### src/rtl/rdma_arb_pkg.sv
// Shared types and constants for the rdma_pkt_arb packet arbiter.
package rdma_arb_pkg;

  typedef enum logic [1:0] {
    IDLE      = 2'd0,
    LOCK_HOST = 2'd1,
    LOCK_RX   = 2'd2
  } state_t;

  localparam logic SRC_HOST = 1'b0;
  localparam logic SRC_RX   = 1'b1;

  localparam int DEF_DATA_W    = 64;
  localparam int DEF_MAX_BEATS = 256;

endpackage

### src/rtl/rdma_out_reg.sv
// One-slot registered valid/ready output stage carrying data, last and source.
// load is exported so the arbiter can offer ready upstream in the same cycle.
module rdma_out_reg #(
  parameter int DATA_W = 64
) (
  input  logic              clk,
  input  logic              rst,
  input  logic              in_valid,
  input  logic [DATA_W-1:0] in_data,
  input  logic              in_last,
  input  logic              in_src,
  output logic              load,
  output logic              out_valid,
  input  logic              out_ready,
  output logic [DATA_W-1:0] out_data,
  output logic              out_last,
  output logic              out_src
);

  // Slot can take a new beat when empty or when its beat leaves this cycle.
  assign load = ~out_valid | out_ready;

  // Register slot; payload only updates when a real beat arrives so it holds stable.
  always_ff @(posedge clk) begin
    if (rst) begin
      out_valid <= 1'b0;
      out_data  <= '0;
      out_last  <= 1'b0;
      out_src   <= 1'b0;
    end else if (load) begin
      out_valid <= in_valid;
      if (in_valid) begin
        out_data <= in_data;
        out_last <= in_last;
        out_src  <= in_src;
      end
    end
  end

endmodule

### src/rtl/rdma_pkt_arb.sv
// Packet-aware host/rx round-robin arbiter feeding qp_context through a
// registered output slot. A grant is held from first beat to last; packets
// longer than MAX_BEATS are cut with a forced last and an overrun pulse.
// Optional macro RDMA_ARB_WEIGHT_EN: host may win HOST_WEIGHT consecutive
// contended packets before rx is forced.
module rdma_pkt_arb
  import rdma_arb_pkg::*;
#(
  parameter int DATA_W      = DEF_DATA_W,
  parameter int MAX_BEATS   = DEF_MAX_BEATS,
  parameter int HOST_WEIGHT = 2
) (
  input  logic              clk,
  input  logic              rst,
  input  logic              host_valid,
  output logic              host_ready,
  input  logic [DATA_W-1:0] host_data,
  input  logic              host_last,
  input  logic              rx_valid,
  output logic              rx_ready,
  input  logic [DATA_W-1:0] rx_data,
  input  logic              rx_last,
  output logic              out_valid,
  input  logic              out_ready,
  output logic [DATA_W-1:0] out_data,
  output logic              out_last,
  output logic              out_src,
  output logic              busy,
  output logic              overrun
);

  localparam int CW = $clog2(MAX_BEATS);

  if (MAX_BEATS < 2 || HOST_WEIGHT < 1) begin : g_bad_param
    $error("rdma_pkt_arb: MAX_BEATS must be >= 2 and HOST_WEIGHT >= 1");
  end

  state_t            state, state_nxt;
  logic              load;
  logic              rr_ptr, rr_nxt;
  logic [CW-1:0]     beat_cnt;
  logic              sel_host, sel_rx;
  logic              acc, acc_src, acc_last, cnt_hit, pkt_end, grant;
  logic [DATA_W-1:0] acc_data;
  logic              ovr_q;

  // State register.
  always_ff @(posedge clk) begin
    if (rst) state <= IDLE;
    else     state <= state_nxt;
  end

  // Next-state: lock on a non-final first beat, release at packet end.
  always_comb begin
    state_nxt = state;
    case (state)
      IDLE:
        if (acc && !pkt_end) state_nxt = (acc_src == SRC_RX) ? LOCK_RX : LOCK_HOST;
      LOCK_HOST, LOCK_RX:
        if (pkt_end) state_nxt = IDLE;
      default: state_nxt = IDLE;
    endcase
  end

  // Outputs: pick the serviced source and gate its ready with the slot load.
  always_comb begin
    sel_host = 1'b0;
    sel_rx   = 1'b0;
    case (state)
      IDLE: begin
        sel_host = host_valid & (~rx_valid | (rr_ptr == SRC_HOST));
        sel_rx   = rx_valid & ~sel_host;
      end
      LOCK_HOST: sel_host = 1'b1;
      LOCK_RX:   sel_rx   = 1'b1;
      default: ;
    endcase
    host_ready = sel_host & load;
    rx_ready   = sel_rx & load;
  end

  assign acc_src  = sel_rx ? SRC_RX : SRC_HOST;
  assign acc      = (host_valid & host_ready) | (rx_valid & rx_ready);
  assign acc_last = sel_rx ? rx_last : host_last;
  assign acc_data = sel_rx ? rx_data : host_data;
  // Non-final beat that would be beat MAX_BEATS gets cut here.
  assign cnt_hit  = acc & ~acc_last & (beat_cnt == CW'(MAX_BEATS - 1));
  assign pkt_end  = acc & (acc_last | cnt_hit);
  assign grant    = acc & (state == IDLE);
  assign busy     = (state != IDLE);
  assign overrun  = ovr_q;

`ifdef RDMA_ARB_WEIGHT_EN
  localparam int WCW = $clog2(HOST_WEIGHT + 1);
  logic [WCW-1:0] weight_cnt, w_now;

  // Weight count including this cycle's grant, so single-beat packets see it.
  always_comb begin
    w_now = weight_cnt;
    if (grant) begin
      if (acc_src == SRC_HOST && rx_valid)
        w_now = (weight_cnt >= WCW'(HOST_WEIGHT)) ? weight_cnt : weight_cnt + 1'b1;
      else
        w_now = '0;
    end
    rr_nxt = (acc_src == SRC_RX) ? SRC_HOST :
             ((w_now >= WCW'(HOST_WEIGHT)) ? SRC_RX : SRC_HOST);
  end

  // Consecutive contended host grants.
  always_ff @(posedge clk) begin
    if (rst) weight_cnt <= '0;
    else     weight_cnt <= w_now;
  end
`else
  assign rr_nxt = ~acc_src;
`endif

  // Round-robin pointer, beat counter and overrun pulse.
  always_ff @(posedge clk) begin
    if (rst) begin
      rr_ptr   <= SRC_HOST;
      beat_cnt <= '0;
      ovr_q    <= 1'b0;
    end else begin
      ovr_q <= cnt_hit;
      if (pkt_end) begin
        rr_ptr   <= rr_nxt;
        beat_cnt <= '0;
      end else if (acc) begin
        beat_cnt <= beat_cnt + 1'b1;
      end
    end
  end

  rdma_out_reg #(.DATA_W(DATA_W)) u_out (
    .clk       (clk),
    .rst       (rst),
    .in_valid  (acc),
    .in_data   (acc_data),
    .in_last   (acc_last | cnt_hit),
    .in_src    (acc_src),
    .load      (load),
    .out_valid (out_valid),
    .out_ready (out_ready),
    .out_data  (out_data),
    .out_last  (out_last),
    .out_src   (out_src)
  );

endmodule
### config.mk
export PLATFORM = ihp-sg13g2
export DESIGN_NAME = rdma_pkt_arb
export DESIGN_NICKNAME = d
export VERILOG_FILES = /design/src/rtl/rdma_arb_pkg.sv /design/src/rtl/rdma_out_reg.sv /design/src/rtl/rdma_pkt_arb.sv
export SDC_FILE = /design/constraint.sdc
export NUM_CORES = 1
export LEC_CHECK = 0
export ABC_AREA = 1
export BUFFER_PORTS_ARGS = -buffer_cell sg13g2_buf_2
export CAP_MARGIN = 0
export CORE_ASPECT_RATIO = 0.6
export CORE_UTILIZATION = 52
export DETAILED_ROUTE_END_ITERATION = 12
export GPL_TIMING_DRIVEN = 0
export PLACE_DENSITY = 0.95
export SYNTH_ARGS = -nofsm -noshare
export SYNTH_HDL_FRONTEND = slang
export SYNTH_SLANG_ARGS = --single-unit
### constraint.sdc
create_clock -name clk -period 3.37 [get_ports clk]
set_input_delay 0 -clock clk [delete_from_list [all_inputs] [get_ports clk]]
set_output_delay 0 -clock clk [all_outputs]
set_load 0.02 [all_outputs]
* Yosys cells after proc, flatten, opt, wreduce, memory -nomap -nowiden
Cells that the tools add are included.
** Storage, ports and cells
- Register bits after elaboration :: 79
- Bits of input ports :: 135
- Output and inout port bits :: 71
- Logic and storage cells :: 50
** Cells by class
- Add/subtract/negate cells :: 1
- Eq/ne operators :: 5
- Mux-type cells :: 9
- Bitwise operators :: 19
- Reduce and logical (&&, ||, !) cells :: 8
** Operators by type and width (count)
- $mux W64 :: 1
- $and A1 B1 Y1 :: 9
- $add A8 B1 Y8 const B :: 1
- $eq A8 B8 Y1 const B :: 1
- $mux W2 :: 3
- $not A1 Y1 :: 6
- $ne A2 B2 Y1 const B :: 2
- $or A1 B1 Y1 :: 4
- $pmux W1 S2 :: 2
- $pmux W2 S2 :: 1
- $reduce_and A2 Y1 :: 2
- $reduce_or A2 Y1 :: 2
- $eq A2 B1 Y1 const B :: 1
- $eq A2 B2 Y1 const B :: 1
- $logic_not A2 Y1 :: 1
- $mux W1 :: 2
- $reduce_bool A2 Y1 :: 1
- $logic_and A1 B1 Y1 :: 1
- $logic_not A1 Y1 :: 1

* Depth between registers and ports, before layout
Gate-level depths: netlist (run 1).
- Word-level depth :: 17
- Mapped depth :: 12
- Depth with buffers taken out :: 12

* By module
From an unflattened synthesis (run 1), not the netlist that was laid out.
** Unflattened totals
- Cell total of the unflattened synthesis :: 597
- Area, all modules :: 8734.5 um2
** By module, submodules not included
- rdma_out_reg :: instances 1, cells each 433, area each 6247.0 um2, sequential area each 3282.2 um2
- rdma_pkt_arb :: instances 1, cells each 164, area each 2487.5 um2, sequential area each 587.9 um2

* Worst setup path after synthesis (run 1)
No wires, ideal clock.
- Path type :: register to register
- From :: reg state[1]
- To :: reg state[1]
- Setup time :: 0.121 ns
- Arrival time :: 0.988 ns
- Data required time :: 3.249 ns
- Slack :: 2.261 ns
- Stages on the path, launching flop included :: 12
- Path buffers :: 1
- Period minus slack after synthesis :: 1.109 ns
- Path through :: dfrbpq_1 -> nor2_2 -> nand2_2 -> nand2_2 -> nand3_1 -> nand2_1 -> buf_4 -> o21ai_1 -> nand2_2 -> nand2_2 -> nand2b_1 -> nor2b_1
** Between the ends
- Longest elaborated chain between the ends :: 13
- Elaborated cells between the ends (all ways) :: 26
- Those cells by class :: 4 x eq/ne; 7 x mux; 10 x bitwise; 5 x reduce/logical
** RTL lines
- start, declared :: RTL line rdma_pkt_arb.sv:38 : state_t state, state_nxt;
- start signal, assigned :: RTL line rdma_pkt_arb.sv:50 : else state <= state_nxt;
- $eq A2 B1 Y1, or another cell as far along :: RTL line rdma_pkt_arb.sv:56, rdma_pkt_arb.sv:69
- $pmux W1 S2 :: RTL line rdma_pkt_arb.sv:69 : case (state)
- $and A1 B1 Y1 (on tied branches) :: RTL line rdma_pkt_arb.sv:78, rdma_pkt_arb.sv:79
- $and A1 B1 Y1 :: RTL line rdma_pkt_arb.sv:83 : assign acc = (host_valid & host_ready) | (rx_valid & rx_ready);
- $or A1 B1 Y1 :: RTL line rdma_pkt_arb.sv:83
- $and A1 B1 Y1 (2 in a row) :: RTL line rdma_pkt_arb.sv:87 : assign cnt_hit = acc & ~acc_last & (beat_cnt == CW'(MAX_BEATS - 1));
- $or A1 B1 Y1 :: RTL line rdma_pkt_arb.sv:88 : assign pkt_end = acc & (acc_last | cnt_hit);
- $and A1 B1 Y1 :: RTL line rdma_pkt_arb.sv:88
- $logic_not A1 Y1 :: RTL line rdma_pkt_arb.sv:58 : if (acc && !pkt_end) state_nxt = (acc_src == SRC_RX) ? LOCK_RX : LOCK_HOST;
- $logic_and A1 B1 Y1 :: RTL line rdma_pkt_arb.sv:58
- $ne A2 B2 Y1 (no line)
- $reduce_and A2 Y1 (no line)
Parallel ways exist; a longest one is shown, timed or not. The select of a mux whose other input is x is not followed.
A chain may end at the register's enable or synchronous reset.

* Worst setup path in the final report (run 1)
- From :: reg state[1]
- To :: reg u_out.out_data[13]
** Between the ends
- Longest elaborated chain between the ends :: 6
- Elaborated cells between the ends (all ways) :: 12
- Those cells by class :: 2 x eq/ne; 3 x mux; 5 x bitwise; 2 x reduce/logical
** RTL lines
- $eq A2 B1 Y1, or another cell as far along :: RTL line rdma_pkt_arb.sv:69
- $pmux W1 S2 :: RTL line rdma_pkt_arb.sv:69
- $and A1 B1 Y1 (on tied branches) :: RTL line rdma_pkt_arb.sv:78, rdma_pkt_arb.sv:79
- $and A1 B1 Y1 :: RTL line rdma_pkt_arb.sv:83
- $or A1 B1 Y1 :: RTL line rdma_pkt_arb.sv:83
- $reduce_and A2 Y1 (no line)
- end signal, assigned :: RTL line rdma_out_reg.sv:33 : out_data <= in_data;
- end, declared :: RTL line rdma_out_reg.sv:15 : output logic [DATA_W-1:0] out_data,
Parallel ways exist; a longest one is shown, timed or not.

==> impl_metrics.tcl, run 1 <==
set metrics [dict create \
    antenna_cells 0 \
    wl_um 32500 \
    synth.most_common_cell "a21oi_1" \
    slowest_stage "dfrbpq_1" \
    clock-skew-final_ns 0.00403 \
    ioPinCount 206 \
    drc 0 \
    grt_max_degree 17 \
    cp_top_family "buffers and inverters" \
    finalSetupViolCount 0 \
    antenna_found_initial 0 \
    clkTransAtPathRegs_ns 0.03 \
    nWellTaps 0 \
    metal2_length_um 14900 \
    die_h_um 126 \
    rsz0062_at_grt "false" \
    fp.dieW_um 187 \
    synth_seq_cells 79 \
    crit_path_cell_trace "nor2_2 > nand2_2 > nand2_2 > nand3_1 > nand2_1 > buf_4 > buf_1 > buf_4 > buf_1 > buf_2 > buf_1 > o21ai_1 > a21oi_1" \
    gp_congestion 0.617 \
    crit_fanout 8 \
    end_kind "flop" \
    hold_viol_final 0 \
    p_leak_nw 204 \
    cp.depth 13 \
    yosysTopAreaCell "dfrbpq_1" \
    critPathRequiredTime_ns 3.49 \
    reg2reg_slack_ns 1.06 \
    path_common_cell "buf_1" \
    yosysWarnings 1 \
    dp_slack_ns 1.45 \
    ys_types 22 \
    firstDrtPassIters 5 \
    core-area_sq_um 13200 \
    synthCells 456 \
    r2r_start "state[1]" \
    peakVddDrop_v 0.00504 \
    cts.sinks 79 \
    tightest_slew_ns 0.343 \
    htree_levels 4 \
    crit_buf_inv 6 \
    cts_buffers 17 \
    stdcell_count 919 \
    synth_top_area_share_pct 53.7 \
    fin_crit_sh_pct 68.4 \
    status "complete, but fails checks" \
    dp_hpwl_um 17300 \
    wl_metal3_um 12900 \
    dr.first_iter.drc_count 607 \
    cts-root-buf "buf_8" \
    synth.area.top_cells "dfrbpq_1 (54%), a21oi_1 (17%), o21ai_1 (8.6%)" \
    core.rowCount 23 \
    grt_pass1_vias 5735 \
    cp.arrival_ns 2.43 \
    r2r_end "u_out.out_data[13]" \
    layout-drive-gt1-share_pct 25.8 \
    drv_cap 0 \
    routed_wire_length_per_instance_um 35.4 \
    max_stage_delay_ns 0.23 \
    drv_fanout 1 \
    yosysSeqAreaShare_pct 53.7 \
    min_path_type "input pin to flop" \
    reg2reg_depth 13 \
    vias_per_cell 6.51 \
    min_period_ns 2.31 \
    fmax_mhz 434 \
    grt_util_all_layers_pct 17.8 \
    timing.final.ws_setup_ns 1.06 \
    nets 1055 \
    vias 5981 \
    portBuffers 205 \
    dp_cells 771 \
    synth_area_per_cell_sq_um 15.8 \
    dieArea_sq_um 23600 \
    clk_latency_ns 0.29 \
    clockBufferDepth 2 \
    grt_first_pass_wirelength_um 46100 \
    post_cts_resized 0 \
    cellPowerDensity_nw_per_um2 390 \
    ys_top_cells_by_count "a21oi_1 (138), dfrbpq_1 (79), o21ai_1 (68)" \
    maxSlewViolCount 0 \
    critical_path_class "flop to flop" \
    ant_nets 0 \
    worstHoldEndpoint "u_out.out_data[15]" \
    grt-ovfl-total 0 \
    yosys_most_used_dff "dfrbpq_1" \
    violations "fanout limit" \
    min_from "host_data[15]" \
    start_kind "flop" \
    start_util_pct 54.7 \
    fin_hold_ws_ns 0.00158 \
    syn2layout_area_growth_pct 76.3 \
    cts_tree "built" \
    syn_area_sq_um 7210 \
    wl_metal4_um 4410 \
    slew_headroom_pct 86.3 \
    setup_tns_ns 0 \
    postLayoutCoreUtil_pct 96.4 \
    hold_depth 4 \
]
-- power breakdown --
group / switching [mW] / internal [mW]
registers: 0.138 / 1.66
clock network: 0.328 / 0.710
logic: 1.21 / 0.918
total: 1.67 / 3.29
-- flip-flops by register name (all words and copies together), names as in the netlist --
register and count:
u_out.out_data 64, u_out.out_valid 1, state 2, u_out.out_last 1, u_out.out_src 1, beat_cnt 8, rr_ptr 1, overrun 1
-- routing by layer --
metal / track usage [%] / share of wire (%)
Metal2: 45.9 / 46
Metal3: 24.7 / 40
Metal4: 3.29 / 14
Metal5: 0 / 0.71
-- tightest hold or removal path, cell delays in order --
cell	delay, ns
buf_2	0.06
nor2b_1	0.07
a21oi_1	0.05
a21oi_1	0.07
-- worst max path at each step --
stage	startpoint	endpoint	slack [ns]
after floorplan	state[1]	state[1]	2.26
after global placement	state[1]	u_out.out_data[38]	2.02
after detailed placement	state[1]	u_out.out_data[18]	1.45
after CTS	state[1]	u_out.out_data[16]	1.43
after global routing	state[1]	u_out.out_data[13]	1.03
final	state[1]	u_out.out_data[13]	1.06
-- cell families after synthesis --
kind of cell	after synthesis	synth area share [%]
other	1	0.101
flip-flops	79	53.7
AND/OR/NAND/NOR	114	14.1
AO/OA/AOI/OAI	206	25.9
buffers and inverters	50	5.01
XOR/XNOR	6	1.21
-- through the flow --
step / instance area (sq um) / power (mW)
2_1_floorplan: 7770 / 2.60
3_3_place_gp: 9630 / 3.06
3_5_place_dp: 9870 / 3.21
4_1_cts: 12700 / 4.66
5_1_grt: 12700 / 5.10
6_report: 12700 / 4.96
-- timing repair --
| action | in CTS | in global routing |
|---|---|---|
| setup buffers | 0 | 0 |
| endpoints found under the hold margin | 67 | 1 |
| hold buffers | 125 | 1 |
-- final cells by class --
class | instances | area (sq um)
repair buffers | 367 | 4180
inverters | 14 | 78.0
clock buffers | 17 | 749
flip-flops and latches | 79 | 3870
multi-input cells | 326 | 2970
tie cells | 79 | 573
plain buffers | 36 | 283
fillers | 182 | 479
clock inverters | 1 | 5.44
-- cells in the final DEF, fill, tap and decap left out, drive strengths merged --
cell type and count:
xor2 2, nor4 1, nand2b 2, tiehi 79, inv 15, xnor2 4
nor2b 67, o21ai 68, a21oi 138, buf 294, nand2 19, nor2 11
nor3 4, and2 2, dlygate4sd3 126, dfrbpq 79, nand3 8
Power figures use the tool's default switching activity.
==> run 2: changes to the inputs <==
--- a/config.mk
+++ b/config.mk
@@ -5,14 +5,14 @@
 export SDC_FILE = /design/constraint.sdc
 export NUM_CORES = 1
 export LEC_CHECK = 0
-export ABC_AREA = 1
+export ABC_AREA = 0
 export BUFFER_PORTS_ARGS = -buffer_cell sg13g2_buf_2
 export CAP_MARGIN = 0
 export CORE_ASPECT_RATIO = 0.6
-export CORE_UTILIZATION = 52
+export CORE_UTILIZATION = 44
 export DETAILED_ROUTE_END_ITERATION = 12
 export GPL_TIMING_DRIVEN = 0
-export PLACE_DENSITY = 0.95
+export PLACE_DENSITY = 0.87
 export SYNTH_ARGS = -nofsm -noshare
 export SYNTH_HDL_FRONTEND = slang
 export SYNTH_SLANG_ARGS = --single-unit
==> constraint.sdc (replaced) <==
create_clock -name clk -period 1.88 [get_ports clk]
set_input_delay 0 -clock clk [delete_from_list [all_inputs] [get_ports clk]]
set_output_delay 0 -clock clk [all_outputs]
set_load 0.02 [all_outputs]
==> impl_metrics.tcl, run 2 <==
set metrics [dict create \
    status "complete, but fails checks" \
    violations "fanout limit" \
    vias_per_cell 5.39 \
    start_util_pct 45.8 \
    min_period_ns 1.72 \
    p_leak_nw 395 \
    cts-root-buf "buf_8" \
    end_kind "flop" \
    clk_latency_ns 0.29 \
    drc 0 \
    setup_tns_ns 0 \
    synth_area_per_cell_sq_um 17.4 \
    firstDrtPassIters 5 \
    cellPowerDensity_nw_per_um2 461 \
    ys_top_cells_by_count "nor2_1 (135), dfrbpq_1 (79), nor3_1 (65)" \
    wl_um 23100 \
    cts_tree "built" \
    regMostFlops "u_out.out_data" \
    tightest_slew_ns 0.242 \
    dr.first_iter.drc_count 290 \
    cp.arrival_ns 1.89 \
    vias 4542 \
    fmax_mhz 581 \
    critical_path_class "flop to flop" \
    hold_viol_final 0 \
    final_common_cell "buf_2" \
    drv_cap 0 \
    syn_area_sq_um 7630 \
    drv_fanout 1 \
    antenna_found_initial 0 \
    slew_headroom_pct 90.3 \
    yosysWarnings 1 \
    fp.dieW_um 205 \
    clkTransAtPathRegs_ns 0.03 \
    synth_top_area_share_pct 50.7 \
    finalSetupViolCount 0 \
    core.rowCount 26 \
    synthCells 440 \
    die_h_um 137 \
    yosys_most_used_dff "dfrbpq_1" \
    dieArea_sq_um 28100 \
    htree_levels 4 \
    synth_seq_cells 79 \
    yosysSeqAreaShare_pct 50.7 \
    fin_crit_sh_pct 91.5 \
    cts_buffers 17 \
    synth.most_common_cell "nor2_1" \
    crit_fanout 8 \
    ant_nets 0 \
    grt_first_pass_wirelength_um 34500 \
    grt_util_all_layers_pct 10.8 \
    reg2reg_depth 10 \
    min_path_type "input pin to flop" \
    portBuffers 204 \
    core-area_sq_um 16700 \
    clockBufferDepth 2 \
    nWellTaps 0 \
    dp_hpwl_um 17000 \
    grt_pass1_vias 4682 \
    layout-drive-gt1-share_pct 29.3 \
    syn2layout_area_growth_pct 60.0 \
    clock-skew-final_ns 0.00558 \
    synth.area.top_cells "dfrbpq_1 (51%), mux2_1 (15%), nor2_1 (13%)" \
    top_regs "u_out.out_data (64), beat_cnt (8), state (2)" \
    ys_types 30 \
    ioPinCount 206 \
    hold_depth 4 \
    grt-ovfl-total 0 \
    maxSlewViolCount 0 \
    gp_congestion 0.598 \
    grt_max_degree 17 \
    yosysTopAreaCell "dfrbpq_1" \
    final_cell_mix "buf_2 (216), nor2_1 (135), dfrbpq_1 (79), tiehi (79), dlygate4sd3_1 (73)" \
    largest_reg_flops 64 \
    rsz0062_at_grt "false" \
    nets 979 \
    routed_wire_length_per_instance_um 27.4 \
    start_kind "flop" \
    cts.sinks 79 \
    peakVddDrop_v 0.00764 \
    postLayoutCoreUtil_pct 73.4 \
    antenna_cells 0 \
    critPathRequiredTime_ns 2.05 \
    finalPower_mw 5.63 \
]
==> run 2: cell types whose count changed in the layout (fill, tap and decap cells not counted), moves of 62 or more <==
cell and delta:
o21ai_1 -66, nor2_1 +125, nor3_1 +62, a21oi_1 -129
nor2b_1 -65, mux2_1 +64
==> run 2: path summary, 6_finish.rpt <==
check / endpoint / from / slack [ns]
worst max register to register: u_out.out_data[33] / state[0] / 0.16
worst min register to register: u_out.out_last / u_out.out_last / 0.30
worst max-delay path: u_out.out_data[33] / state[0] / 0.16
worst min-delay path: u_out.out_data[1] / rx_data[1] / 0.008
==> run 2: stage by stage <==
| stage | setup slack, ns | area [sq um] | instances | hold slack (ns) |
|---|---|---|---|---|
| 6_report | 0.159 | 12200 | 843 | 0.00756 |
| 3_3_place_gp | 0.742 | 10100 | 722 | 0.159 |
| 3_5_place_dp | 0.0997 | 10300 | 752 | 0.171 |
| 5_1_grt | 0.0174 | 12200 | 843 | 0.00730 |
| 2_1_floorplan | 0.836 | 8200 | 518 | 0.0713 |
| 4_1_cts | 0.0294 | 12200 | 842 | 0.000305 |
==> run 2: what timing repair did <==
action	CTS	global route
endpoints found under the hold margin	40	1
resized for setup	0	1
setup endpoints to repair	0	9
hold buffers	72	1
setup buffers	0	0
==> run 2: routing by layer <==
layer	routed length [um]	up-vias	track usage [%]
Metal5	0	-	0
Metal4	979	0	0.407
Metal1	-	2268	-
Metal2	12000	2120	27.1
Metal3	10100	154	16.9
==> run 2: kinds of logic (layout without fill, tap and decap cells) <==
| group | after synthesis | in the layout | share of synthesized area (%) |
|---|---|---|---|
| compound gates | 18 | 18 | 2.54 |
| xor+xnor | 5 | 5 | 0.951 |
| buf+inv | 40 | 365 | 5.70 |
| flops | 79 | 79 | 50.7 |
| mux | 64 | 64 | 15.2 |
| other cells | 1 | 79 | 0.0951 |
| simple gates | 233 | 233 | 24.8 |
==> run 2: worst max-delay path, stage by stage (launching register included) <==
cell and delay (ns):
dfrbpq_1 0.18, buf_8 0.09, nor2b_2 0.06, a21o_1 0.11, buf_4 0.11, buf_4 0.11, buf_1 0.22, mux2_1 0.22
dlygate4sd3_1 0.39, nor2_1 0.06, nor3_1 0.05
==> run 2: power by group <==
group          internal (mW)  total [mW]  switching, mW
sequential              2.52        2.59         0.0711
combinational          0.624        1.21          0.591
clock                   1.27        1.82          0.549
==> run 2: final cells by class <==
cell class                      instances  area, sq um
Fill cell                             704         4430
Sequential cell                        79         3870
Multi-Input combinational cell        320         3320
Timing Repair Buffer                  307         3260
Clock buffer                           17          749
Tie cell                               79          573
Buffer                                 35          408
Inverter                                5         27.2
Clock inverter                          1         5.44
